==> src/rtl/prog_loader.sv <==
// Program loader: parses a framed byte stream (count, payload, XOR checksum)
// and writes 16-bit words into instruction memory while holding the core in reset.
module prog_loader #(
  parameter int unsigned ADDR_W = 10,
  parameter int unsigned DEPTH  = 1024
) (
  input  logic              clk,
  input  logic              rst,
  input  logic              start,
  input  logic [7:0]        in_data,
  input  logic              in_valid,
  output logic              in_ready,
  output logic              mem_we,
  output logic [ADDR_W-1:0] mem_addr,
  output logic [15:0]       mem_wdata,
  output logic              cpu_rst,
  output logic              busy,
  output logic              done,
  output logic              error,
  output logic [ADDR_W:0]   words_loaded
);

  localparam int unsigned WL_W     = ADDR_W + 1;
  localparam logic [16:0] LP_DEPTH = 17'(DEPTH);

  typedef enum logic [2:0] {
    S_IDLE,
    S_CNT_HI,
    S_CNT_LO,
    S_DATA_HI,
    S_DATA_LO,
    S_CHECK,
    S_DONE,
    S_ERROR
  } state_t;

  state_t              r_state;
  logic                r_in_ready;
  logic                r_mem_we;
  logic [ADDR_W-1:0]   r_mem_addr;
  logic [15:0]         r_mem_wdata;
  logic                r_cpu_rst;
  logic                r_busy;
  logic                r_done;
  logic                r_error;
  logic [WL_W-1:0]     r_words;
  logic [ADDR_W-1:0]   r_addr;
  logic [15:0]         r_count;
  logic [7:0]          r_chk;
  logic [7:0]          r_hold;

  logic                w_accept;
  logic [15:0]         w_count;
  logic [WL_W-1:0]     w_words_nxt;

  // Handshake qualifier and derived values for the current byte.
  assign w_accept    = in_valid & r_in_ready;
  assign w_count     = {r_hold, in_data};
  assign w_words_nxt = r_words + WL_W'(1);

  // Frame parser, memory write generation and status flags.
  always_ff @(posedge clk or negedge rst) begin
    if (!rst) begin
      r_state     <= S_IDLE;
      r_in_ready  <= 1'b0;
      r_mem_we    <= 1'b0;
      r_mem_addr  <= '0;
      r_mem_wdata <= '0;
      r_cpu_rst   <= 1'b0;
      r_busy      <= 1'b0;
      r_done      <= 1'b0;
      r_error     <= 1'b0;
      r_words     <= '0;
      r_addr      <= '0;
      r_count     <= '0;
      r_chk       <= '0;
      r_hold      <= '0;
    end else begin
      r_mem_we <= 1'b0;
      case (r_state)
        S_IDLE, S_DONE, S_ERROR: begin
          if (start) begin
            r_state    <= S_CNT_HI;
            r_done     <= 1'b0;
            r_error    <= 1'b0;
            r_words    <= '0;
            r_addr     <= '0;
            r_chk      <= '0;
            r_cpu_rst  <= 1'b0;
            r_busy     <= 1'b1;
            r_in_ready <= 1'b1;
          end
        end
        S_CNT_HI: begin
          if (w_accept) begin
            r_hold  <= in_data;
            r_chk   <= r_chk ^ in_data;
            r_state <= S_CNT_LO;
          end
        end
        S_CNT_LO: begin
          if (w_accept) begin
            r_count <= w_count;
            r_chk   <= r_chk ^ in_data;
            if (17'(w_count) > LP_DEPTH) begin
              r_state    <= S_ERROR;
              r_error    <= 1'b1;
              r_busy     <= 1'b0;
              r_in_ready <= 1'b0;
            end else if (w_count == 16'd0) begin
              r_state <= S_CHECK;
            end else begin
              r_state <= S_DATA_HI;
            end
          end
        end
        S_DATA_HI: begin
          if (w_accept) begin
            r_hold  <= in_data;
            r_chk   <= r_chk ^ in_data;
            r_state <= S_DATA_LO;
          end
        end
        S_DATA_LO: begin
          if (w_accept) begin
            r_chk       <= r_chk ^ in_data;
            r_mem_we    <= 1'b1;
            r_mem_addr  <= r_addr;
            r_mem_wdata <= {r_hold, in_data};
            r_words     <= w_words_nxt;
            // Last word leaves the address parked so it never passes DEPTH-1.
            if (16'(w_words_nxt) == r_count) begin
              r_state <= S_CHECK;
            end else begin
              r_addr  <= r_addr + ADDR_W'(1);
              r_state <= S_DATA_HI;
            end
          end
        end
        S_CHECK: begin
          if (w_accept) begin
            r_busy     <= 1'b0;
            r_in_ready <= 1'b0;
            if (in_data == r_chk) begin
              r_state   <= S_DONE;
              r_done    <= 1'b1;
              r_cpu_rst <= 1'b1;
            end else begin
              r_state <= S_ERROR;
              r_error <= 1'b1;
            end
          end
        end
        default: begin
          r_state <= S_IDLE;
        end
      endcase
    end
  end

  assign in_ready     = r_in_ready;
  assign mem_we       = r_mem_we;
  assign mem_addr     = r_mem_addr;
  assign mem_wdata    = r_mem_wdata;
  assign cpu_rst      = r_cpu_rst;
  assign busy         = r_busy;
  assign done         = r_done;
  assign error        = r_error;
  assign words_loaded = r_words;

endmodule

==> config.mk <==
export PLATFORM = ihp-sg13g2
export DESIGN_NAME = prog_loader
export DESIGN_NICKNAME = d
export VERILOG_FILES = /design/src/rtl/prog_loader.sv
export SDC_FILE = /design/constraint.sdc
export NUM_CORES = 1
export LEC_CHECK = 0
export BUFFER_PORTS_ARGS = -buffer_cell sg13g2_buf_2
export CAP_MARGIN = 25
export CORE_ASPECT_RATIO = 0.9
export CORE_MARGIN = 25
export CORE_UTILIZATION = 40
export CTS_BUF_LIST = sg13g2_buf_8
export CTS_CLUSTER_DIAMETER = 50
export DETAILED_ROUTE_END_ITERATION = 8
export GPL_ROUTABILITY_DRIVEN = 0
export PLACE_DENSITY_LB_ADDON = 0.15
export SLEW_MARGIN = 25
export SYNTH_ARGS = -nofsm -noshare
export SYNTH_HDL_FRONTEND = slang
export SYNTH_SLANG_ARGS = --single-unit
export TNS_END_PERCENT = 50
==> constraint.sdc <==
create_clock -name clk -period 3.96 [get_ports clk]
set_input_delay 0.792 -clock clk [delete_from_list [all_inputs] [get_ports clk]]
set_output_delay 0.792 -clock clk [all_outputs]
set_load 0.03 [all_outputs]
After elaboration in Yosys (flattened, before gate mapping)
Cells that the tools add are included.
W data, S select, Z words.
{ "classes": {"mux": 37, "reduce_logical": 19, "n_bitwise": 2, "add_sub_neg": 2, "order_cmp": 1, "n_eq_ne": 20} }
{ "ops": {"columns": ["op", "n"], "rows": [
  ["$mux W10", 3],
  ["$mux W3", 9],
  ["$mux W11", 2],
  ["$pmux W11 S2", 1],
  ["$ne A2 B2 Y1 const B", 10],
  ["$pmux W10 S2", 1],
  ["$pmux W3 S6", 1],
  ["$eq A11 B16 Y1", 1],
  ["$gt A16 B11 Y1 const B", 1],
  ["$logic_not A16 Y1", 1],
  ["$mux W8", 2],
  ["$pmux W8 S2", 1],
  ["$mux W1", 14],
  ["$eq A3 B3 Y1 const B", 4],
  ["$reduce_and A6 Y1", 2],
  ["$add A11 B1 Y11 const B", 1],
  ["$add A10 B1 Y10 const B", 1],
  ["$eq A8 B8 Y1", 1],
  ["$reduce_and A4 Y1", 2],
  ["$xor A8 B8 Y8", 1],
  ["$eq A3 B2 Y1 const B", 2],
  ["$pmux W1 S3", 2],
  ["$reduce_and A2 Y1", 3],
  ["$reduce_and A3 Y1", 2],
  ["other kinds (11)", 13]
]} }
{ "totals": {"regBits": 86, "output_inout_bits": 43, "in_bits": 12, "wordCells": 93} }

Longest topological paths before layout
Gate-level depths: netlist of the first run.
{ "logic_depth": {"depth_word": 5, "depth_mapped": 10} }

Worst setup path after synthesis of the first run
Ideal clock, no wire load.
{ "synth_path": {"kind": "input port to flip-flop", "start": "in in_valid", "end": "reg r_count[10]", "n_path_buf": 3, "setup_time_ns": 0.122, "required_time_ns": 3.838, "setup_slack_ns": 2.064, "arrival_time_ns": 1.774, "path_stages": 7, "path_cell_list": "and2_1 buf_1 nand2_1 nor3_1 buf_1 buf_1 mux2_1"} }
{ "synth_via": {"elab_chain_len": 2} }
{ "synth_rtl": {"columns": ["element", "line", "text"], "rows": [
  ["from (decl)", "11", "input logic in_valid,"],
  ["$and A1 B1 Y1", "57", "assign w_accept = in_valid & r_in_ready;"],
  ["$reduce_and A2 Y1 (no source line)", null, null],
  ["to (signal assigned)", "103", "r_count <= w_count;"],
  ["to (decl)", "48", "logic [15:0] r_count;"]
]} }
Every way passes these cells.
A chain may end at the register's enable or synchronous reset.

Final worst setup path of the first run
{ "layout_path": {"start": "in in_valid", "end": "reg r_chk[5]"} }
{ "layout_via": {"elab_chain_len": 3} }
{ "layout_rtl": {"columns": ["element", "line", "text"], "rows": [
  ["$and A1 B1 Y1", "57", null],
  ["$ne A2 B1 Y1 (no source line)", null, null],
  ["$reduce_and A3 Y1 (no source line)", null, null],
  ["to (signal assigned)", "97", "r_chk <= r_chk ^ in_data;"],
  ["to (signal assigned)", "104", "r_chk <= r_chk ^ in_data;"],
  ["to (signal assigned)", "120", "r_chk <= r_chk ^ in_data;"],
  ["to (decl)", "49", "logic [7:0] r_chk;"]
]} }
Every way passes these cells.

==> results of run 1 <==
[cell type report]
| type | instances | area [um^2] | share of cell area (%) |
|---|---|---|---|
| multi-input cells | 289 | 3240 | 37.2 |
| inverters | 12 | 70.8 | 0.814 |
| repair buffers | 86 | 722 | 8.30 |
| clock inverters | 10 | 54.4 | 0.626 |
| clock buffers | 17 | 401 | 4.61 |
| flip-flops and latches | 86 | 4210 | 48.4 |
[how the worst min path moves through the flow]
| stage | depth (start not counted) | start | slack [ns] | endpoint |
|---|---|---|---|---|
| finish | 2 | mem_addr[5] | 0.29 | mem_addr[5] |
| detailed placement | 2 | error | 0.28 | error |
| floorplan | 2 | r_chk[6] | 0.28 | r_chk[6] |
| global placement | 2 | mem_addr[5] | 0.27 | mem_addr[5] |
| CTS | 2 | mem_addr[5] | 0.29 | mem_addr[5] |
| global route | 2 | mem_addr[5] | 0.30 | mem_addr[5] |
[power by group]
group          total [mW]  switching (mW)  internal (mW)
logic               0.670           0.371          0.299
clock network       0.554           0.233          0.320
registers            1.68           0.133           1.55
[state kept, by name, summed over array words and instances, names as in the netlist]
| register | count |
|---|---|
| r_count | 16 |
| mem_addr | 10 |
| r_state | 3 |
| r_addr | 10 |
| busy | 1 |
| r_chk | 8 |
| r_hold | 8 |
| error | 1 |
| mem_wdata | 16 |
| words_loaded | 11 |
| mem_we | 1 |
| done | 1 |
[per-layer routing]
layer   share of wire (%)  global-route usage, %  vias to the layer above
Metal1                  -                      -                     1680
Metal5                  0                      0                        -
Metal3                 47                   9.47                       29
Metal4               0.63                      0                        0
Metal2                 52                   12.9                     1442
[cells in the final DEF, fill, tap and decap left out, drive strengths merged, types with 7 or more instances in the layout]
cell | Yosys | routed
nand2b | 17 | 17
buf | 43 | 103
and2 | 12 | 12
inv | 12 | 22
nand4 | 8 | 8
xnor2 | 9 | 9
o21ai | 57 | 57
nand3 | 8 | 8
mux2 | 47 | 47
nor3 | 14 | 14
dfrbpq | 86 | 86
xor2 | 12 | 12
a21oi | 19 | 19
nand2 | 30 | 30
nor2 | 23 | 23
nor4 | 7 | 7
[cells in the mapped netlist]
| library cell | count |
|---|---|
| dfrbpq_1 | 86 |
| o21ai_1 | 57 |
| mux2_1 | 47 |
| buf_1 | 30 |
| nand2_1 | 30 |
| nor2_1 | 21 |
| a21oi_1 | 18 |
| nand2b_1 | 17 |
| nor3_1 | 13 |
| and2_1 | 12 |
| xor2_1 | 12 |
| inv_1 | 11 |
| xnor2_1 | 9 |
| nand3_1 | 8 |
| nand4_1 | 8 |
| buf_2 | 6 |
| buf_8 | 6 |
| nor4_1 | 6 |
| a221oi_1 | 4 |
| and3_1 | 4 |
| nor2b_1 | 4 |
| a21o_1 | 3 |
| a22oi_1 | 3 |
| nand3b_1 | 3 |
| and4_1 | 2 |
| nor2_2 | 2 |
| a21oi_2 | 1 |
| buf_4 | 1 |
| inv_4 | 1 |
| mux4_1 | 1 |
| nor3_2 | 1 |
| nor4_2 | 1 |
| or2_1 | 1 |
| or4_2 | 1 |
[cells by family after synthesis]
family          count (synthesis)  share of synthesized area [%]
simple gates                  134                           15.3
compound gates                 86                           10.4
flops                          86                           53.0
buf+inv                        55                           6.28
mux                            48                           11.2
xor+xnor                       21                           3.84
[per-stage QoR]
step | cell area [um^2] | instances | hold WS [ns] | util, % | setup slack [ns]
after floorplan | 7950 | 430 | 0.278 | - | 2.06
after global placement | 8240 | 473 | 0.273 | 43.4 | 1.72
after detailed placement | 8240 | 473 | 0.278 | 43.4 | 1.67
after CTS | 8700 | 500 | 0.289 | 45.8 | 1.88
after global routing | 8700 | 500 | 0.304 | 45.8 | 1.74
final | 8700 | 500 | 0.286 | 45.8 | 1.89
[worst min-delay path: stages (launching register included)]
cell	delay, ns
dfrbpq_1	0.18
nand2_1	0.04
o21ai_1	0.04
==> results_dict.tcl, run 1 <==
set metrics [dict create \
    synth_top_cell_area_share_pct 53.0 \
    fillers 1118 \
    grt-ovfl-total 0 \
    path_buf_inv 1 \
    yosysUniqueCellTypes 34 \
    cts.sinks 86 \
    slew-limit-headroom_pct 83.2 \
    synth_cells 430 \
    grt_pass1_vias 3387 \
    synth.area.top_cells "dfrbpq_1, mux2_1, o21ai_1" \
    critPathMaxStageDelay_ns 0.31 \
    die_area_mm2 0.0365 \
    area_growth_pct 9.43 \
    grt_max_degree 17 \
    track_usage_pct 5.52 \
    worstSetupStartpoint "in_valid" \
    drv_cap 0 \
    cts_tree "built" \
    tightest_slew_ns 0.420 \
    yosysTopAreaCell "dfrbpq_1" \
    wl_metal4_um 91 \
    max_freq_mhz 482 \
    drive_gt1_share_pct 15.6 \
    syn_nets 442 \
    cts-root-buf "buf_8" \
    cp.arrival_ns 2.18 \
    cts.repair.resized 0 \
    min_period_ns 2.07 \
    firstDrtPassIters 4 \
    crit_chain "buf_2 > and2_1 > a21oi_1 > o21ai_1 > a22oi_1 > a21o_1 > o21ai_1 > o21ai_1" \
    crit_family "compound AO/OA/AOI/OAI gates" \
    ant_nets 0 \
    required_ns 4.07 \
    io_buffer_count 54 \
    p_leak_nw 690 \
    synth-seq-cells 86 \
    cp-endpoint "r_chk[5]" \
    clockBufferDepth 2 \
    die_w_um 199 \
    grt_pass1_wl_um 22900 \
    cts_buffers 17 \
    rows 34 \
    syn_area_per_cell_um2 18.5 \
    post-cts-setup-buffer-count 0 \
    clk_latency_ns 0.23 \
    critPathLaunchType "primary input" \
    fin_setup_tns_ns 0 \
    yosys_warnings 1 \
    drt_iter0_drc 153 \
    drv_fanout 1 \
    r2r_setup_slack_ns 1.89 \
    crit_path_frequent_cell "o21ai_1" \
    via_per_inst 6.30 \
    p_per_area_mw_per_mm2 334 \
    antenna_found_initial 0 \
    finalPower_mw 2.91 \
    drc 0 \
    vias 3151 \
    place_hpwl_um 10800 \
    cp.depth 8 \
    antenna_cells 0 \
    vdd_ir_drop_max_uv 2360 \
    routed-wl-metal3_um 6810 \
    core_area_mm2 0.0190 \
    nNetsFinal 504 \
    htreeDepth 4 \
    well_tap_count 0 \
    path_clk_slew_ns 0.03 \
    cp_slowest_cell "o21ai_1" \
    fp.dieH_um 184 \
    violations "fanout limit" \
    critPathCaptureType "register" \
    finalSetupViolCount 0 \
    r2r_cells 9 \
    start_util_pct 41.8 \
    cts_hold_buf 0 \
    clock_skew_ns 0.00507 \
    r2r_end "r_addr[3]" \
    finalHoldViolCount 0 \
    rsz0062_at_grt "false" \
    drv_slew 0 \
    critical_path_class "primary input to register" \
    wire_per_inst_um 28.9 \
    ios 55 \
    syn_area_mm2 0.00795 \
    outcome "finished, violations left" \
    seq_area_frac_synth_pct 53.0 \
    cp_max_fo 8 \
    drt_wl_total_um 14500 \
    reg2reg_from "words_loaded[0]" \
    metal2Wirelength_um 7560 \
    finalCritPeriodShare_pct 52.4 \
    hold_class "register to register" \
]
No activity file was read; power rests on OpenSTA's default activity.
==> inputs of run 2 (changes only) <==
--- a/config.mk
+++ b/config.mk
@@ -5,6 +5,7 @@
 export SDC_FILE = /design/constraint.sdc
 export NUM_CORES = 1
 export LEC_CHECK = 0
+export ABC_AREA = 1
 export BUFFER_PORTS_ARGS = -buffer_cell sg13g2_buf_2
 export CAP_MARGIN = 25
 export CORE_ASPECT_RATIO = 0.9
==> constraint.sdc (replaced) <==
create_clock -name clk -period 1.83 [get_ports clk]
set_input_delay 0.366 -clock clk [delete_from_list [all_inputs] [get_ports clk]]
set_output_delay 0.366 -clock clk [all_outputs]
set_load 0.03 [all_outputs]
==> run 2 against run 1 <==
The flow still finishes with violations (fanout limit). Power is 130% higher. Design area rose by 1.3%. Die area shrank 4.6%. Largest cell class unchanged.
==> results_dict.tcl, run 2 <==
set metrics [dict create \
    cts_hold_buf 0 \
    fp.dieH_um 180 \
    worst_slack_ns 0.0697 \
    antenna_found_initial 0 \
    drv_cap 0 \
    metal2Wirelength_um 7280 \
    core_area_mm2 0.0178 \
    violations "fanout limit" \
    synthTopCellsByCount "nand2_1, dfrbpq_1, inv_1" \
    io_buffer_count 54 \
    slew-limit-headroom_pct 87.4 \
    area_growth_pct 18.2 \
    synth-main-ff-cell "dfrbpq_1" \
    finalCritPeriodShare_pct 96.2 \
    drt_iter0_drc 120 \
    regArea_mm2 0.00421 \
    clk_latency_ns 0.23 \
    well_tap_count 0 \
    min_period_ns 1.76 \
    pre_cts_ws_ns -0.0227 \
    max_freq_mhz 568 \
    finalPower_mw 6.59 \
    final_cell_mix "nand2_1, dfrbpq_1, inv_1" \
    grt_max_degree 17 \
    die_w_um 194 \
    grt_pass1_vias 3536 \
    htreeDepth 4 \
    finalSetupViolCount 0 \
    rsz0062_at_grt "true" \
    ant_nets 0 \
    grt_pass1_wl_um 22300 \
    hold_class "register to register" \
    start_util_pct 41.8 \
    vias 3395 \
    yosysUniqueCellTypes 26 \
    drive_gt1_share_pct 16.7 \
    antenna_cells 0 \
    critical_path_class "register to register" \
    cts.sinks 86 \
    firstDrtPassIters 4 \
    drt_wl_total_um 14000 \
    final_common_cell "nand2_1" \
    synth_cells 486 \
    cts-root-buf "buf_8" \
    tightest_slew_ns 0.316 \
    drv_fanout 1 \
    track_usage_pct 5.61 \
    seq_area_frac_synth_pct 56.5 \
    ios 55 \
    multi_input_area_mm2 0.00280 \
    outcome "finished, violations left" \
    fillers 1086 \
    syn_nets 498 \
    synth-seq-cells 86 \
    placed_area_mm2 0.00820 \
    via_per_inst 5.51 \
    p_leak_nw 598 \
    clockBufferDepth 2 \
    yosys_warnings 1 \
    finalHoldViolCount 0 \
    top_layer "Metal4" \
    critPathLaunchType "register" \
    place_hpwl_um 11100 \
    synth.area.top_cells "dfrbpq_1, nand2_1, o21ai_1" \
    grt-ovfl-total 0 \
    drv_slew 0 \
    nNetsFinal 620 \
    vdd_ir_drop_max_uv 13800 \
    clock_skew_ns 0.00870 \
    synth_top_cell_area_share_pct 56.5 \
    yosysTopAreaCell "dfrbpq_1" \
    cts_buffers 17 \
    routed-wl-metal3_um 6610 \
    cp_max_fo 5 \
    finish.instance_area_mm2 0.00881 \
    synth_most_common_cell "nand2_1" \
    syn_area_per_cell_um2 15.3 \
    rows 33 \
    die_area_mm2 0.0348 \
    critPathCaptureType "register" \
    required_ns 1.94 \
    r2r_setup_slack_ns 0.07 \
    cts_tree "built" \
    syn_area_mm2 0.00746 \
    cp.arrival_ns 1.87 \
    wl_metal4_um 82 \
    p_per_area_mw_per_mm2 748 \
    wire_per_inst_um 22.7 \
    drc 0 \
    path_clk_slew_ns 0.03 \
]
-- run 2: cell types whose count changed after synthesis, sizes merged, moves of 15 or more --
cell / change
nand3: +15
mux2: -43
nor2: +33
nand2: +82
buf: -27
inv: +51
-- run 2: cell families (layout without fill, tap and decap cells) --
| logic type | Yosys count | after routing | synth area share (%) |
|---|---|---|---|
| and+or+nand+nor | 225 | 225 | 23.7 |
| DFF | 86 | 86 | 56.5 |
| buffers and inverters | 79 | 209 | 6.52 |
| AOI/OAI and AO/OA | 78 | 78 | 9.56 |
| xor gates and xnor gates | 14 | 14 | 2.73 |
| muxes | 4 | 4 | 0.973 |
-- run 2: path summary, 6_finish.rpt --
kind                                 start             to  cells past startpoint
setup / recovery           words_loaded[1]      r_addr[8]                     15
hold / removal                   r_addr[9]      r_addr[9]                      2
setup reg to reg           words_loaded[1]      r_addr[8]                     15
hold reg to reg                  r_addr[9]      r_addr[9]                      2
max in group asynchronous              rst   mem_wdata[5]                      3
min in group asynchronous              rst  mem_wdata[12]                      1
-- run 2: layout make-up --
type	instances	area share (%)
sequential	86	47.8
multi-input combinational	321	31.7
timing repair buffer	119	11.3
clock buffer	17	4.55
inverter	63	3.91
clock inverter	10	0.618
-- run 2: metrics by stage --
stage / hold slack (ns) / TNS [ns] / std cells / util, %
after floorplan: 0.266 / 0 / 486 / -
after global placement: 0.278 / 0 / 577 / 46.0
after detailed placement: 0.283 / -0.0594 / 577 / 46.0
after CTS: 0.288 / 0 / 606 / 48.6
after global routing: 0.297 / -0.122 / 616 / 49.4
final: 0.287 / 0 / 616 / 49.4
-- run 2: worst max-delay path, stage by stage, from the launching register on --
cell	delay, ns
dfrbpq_1	0.18
nand3_1	0.14
nor3_2	0.14
nand3_1	0.15
buf_2	0.12
nand2_1	0.05
nand3_1	0.09
nand2_1	0.05
nor2b_1	0.12
nand2_2	0.06
nor2b_2	0.07
nand3_1	0.15
buf_4	0.12
buf_2	0.09
nand3_1	0.04
nand2_1	0.06
-- run 2: what timing repair did --
action | 4_1_cts | 5_1_grt
resized for setup | 0 | 21
endpoints found under the hold margin | 0 | 0
setup buffers | 2 | 10
setup endpoints to repair | 3 | 19
pin swaps | 1 | 5
-- run 2: power breakdown --
group | internal [mW] | switching (mW)
clock | 0.692 | 0.490
sequential | 3.44 | 0.227
combinational | 0.624 | 1.12
total | 4.76 | 1.83
-- run 2: layer usage --
metal	GRT usage [%]	vias up
Metal1	-	1869
Metal2	13.3	1496
Metal3	9.58	30
Metal4	0	0
Metal5	0	-
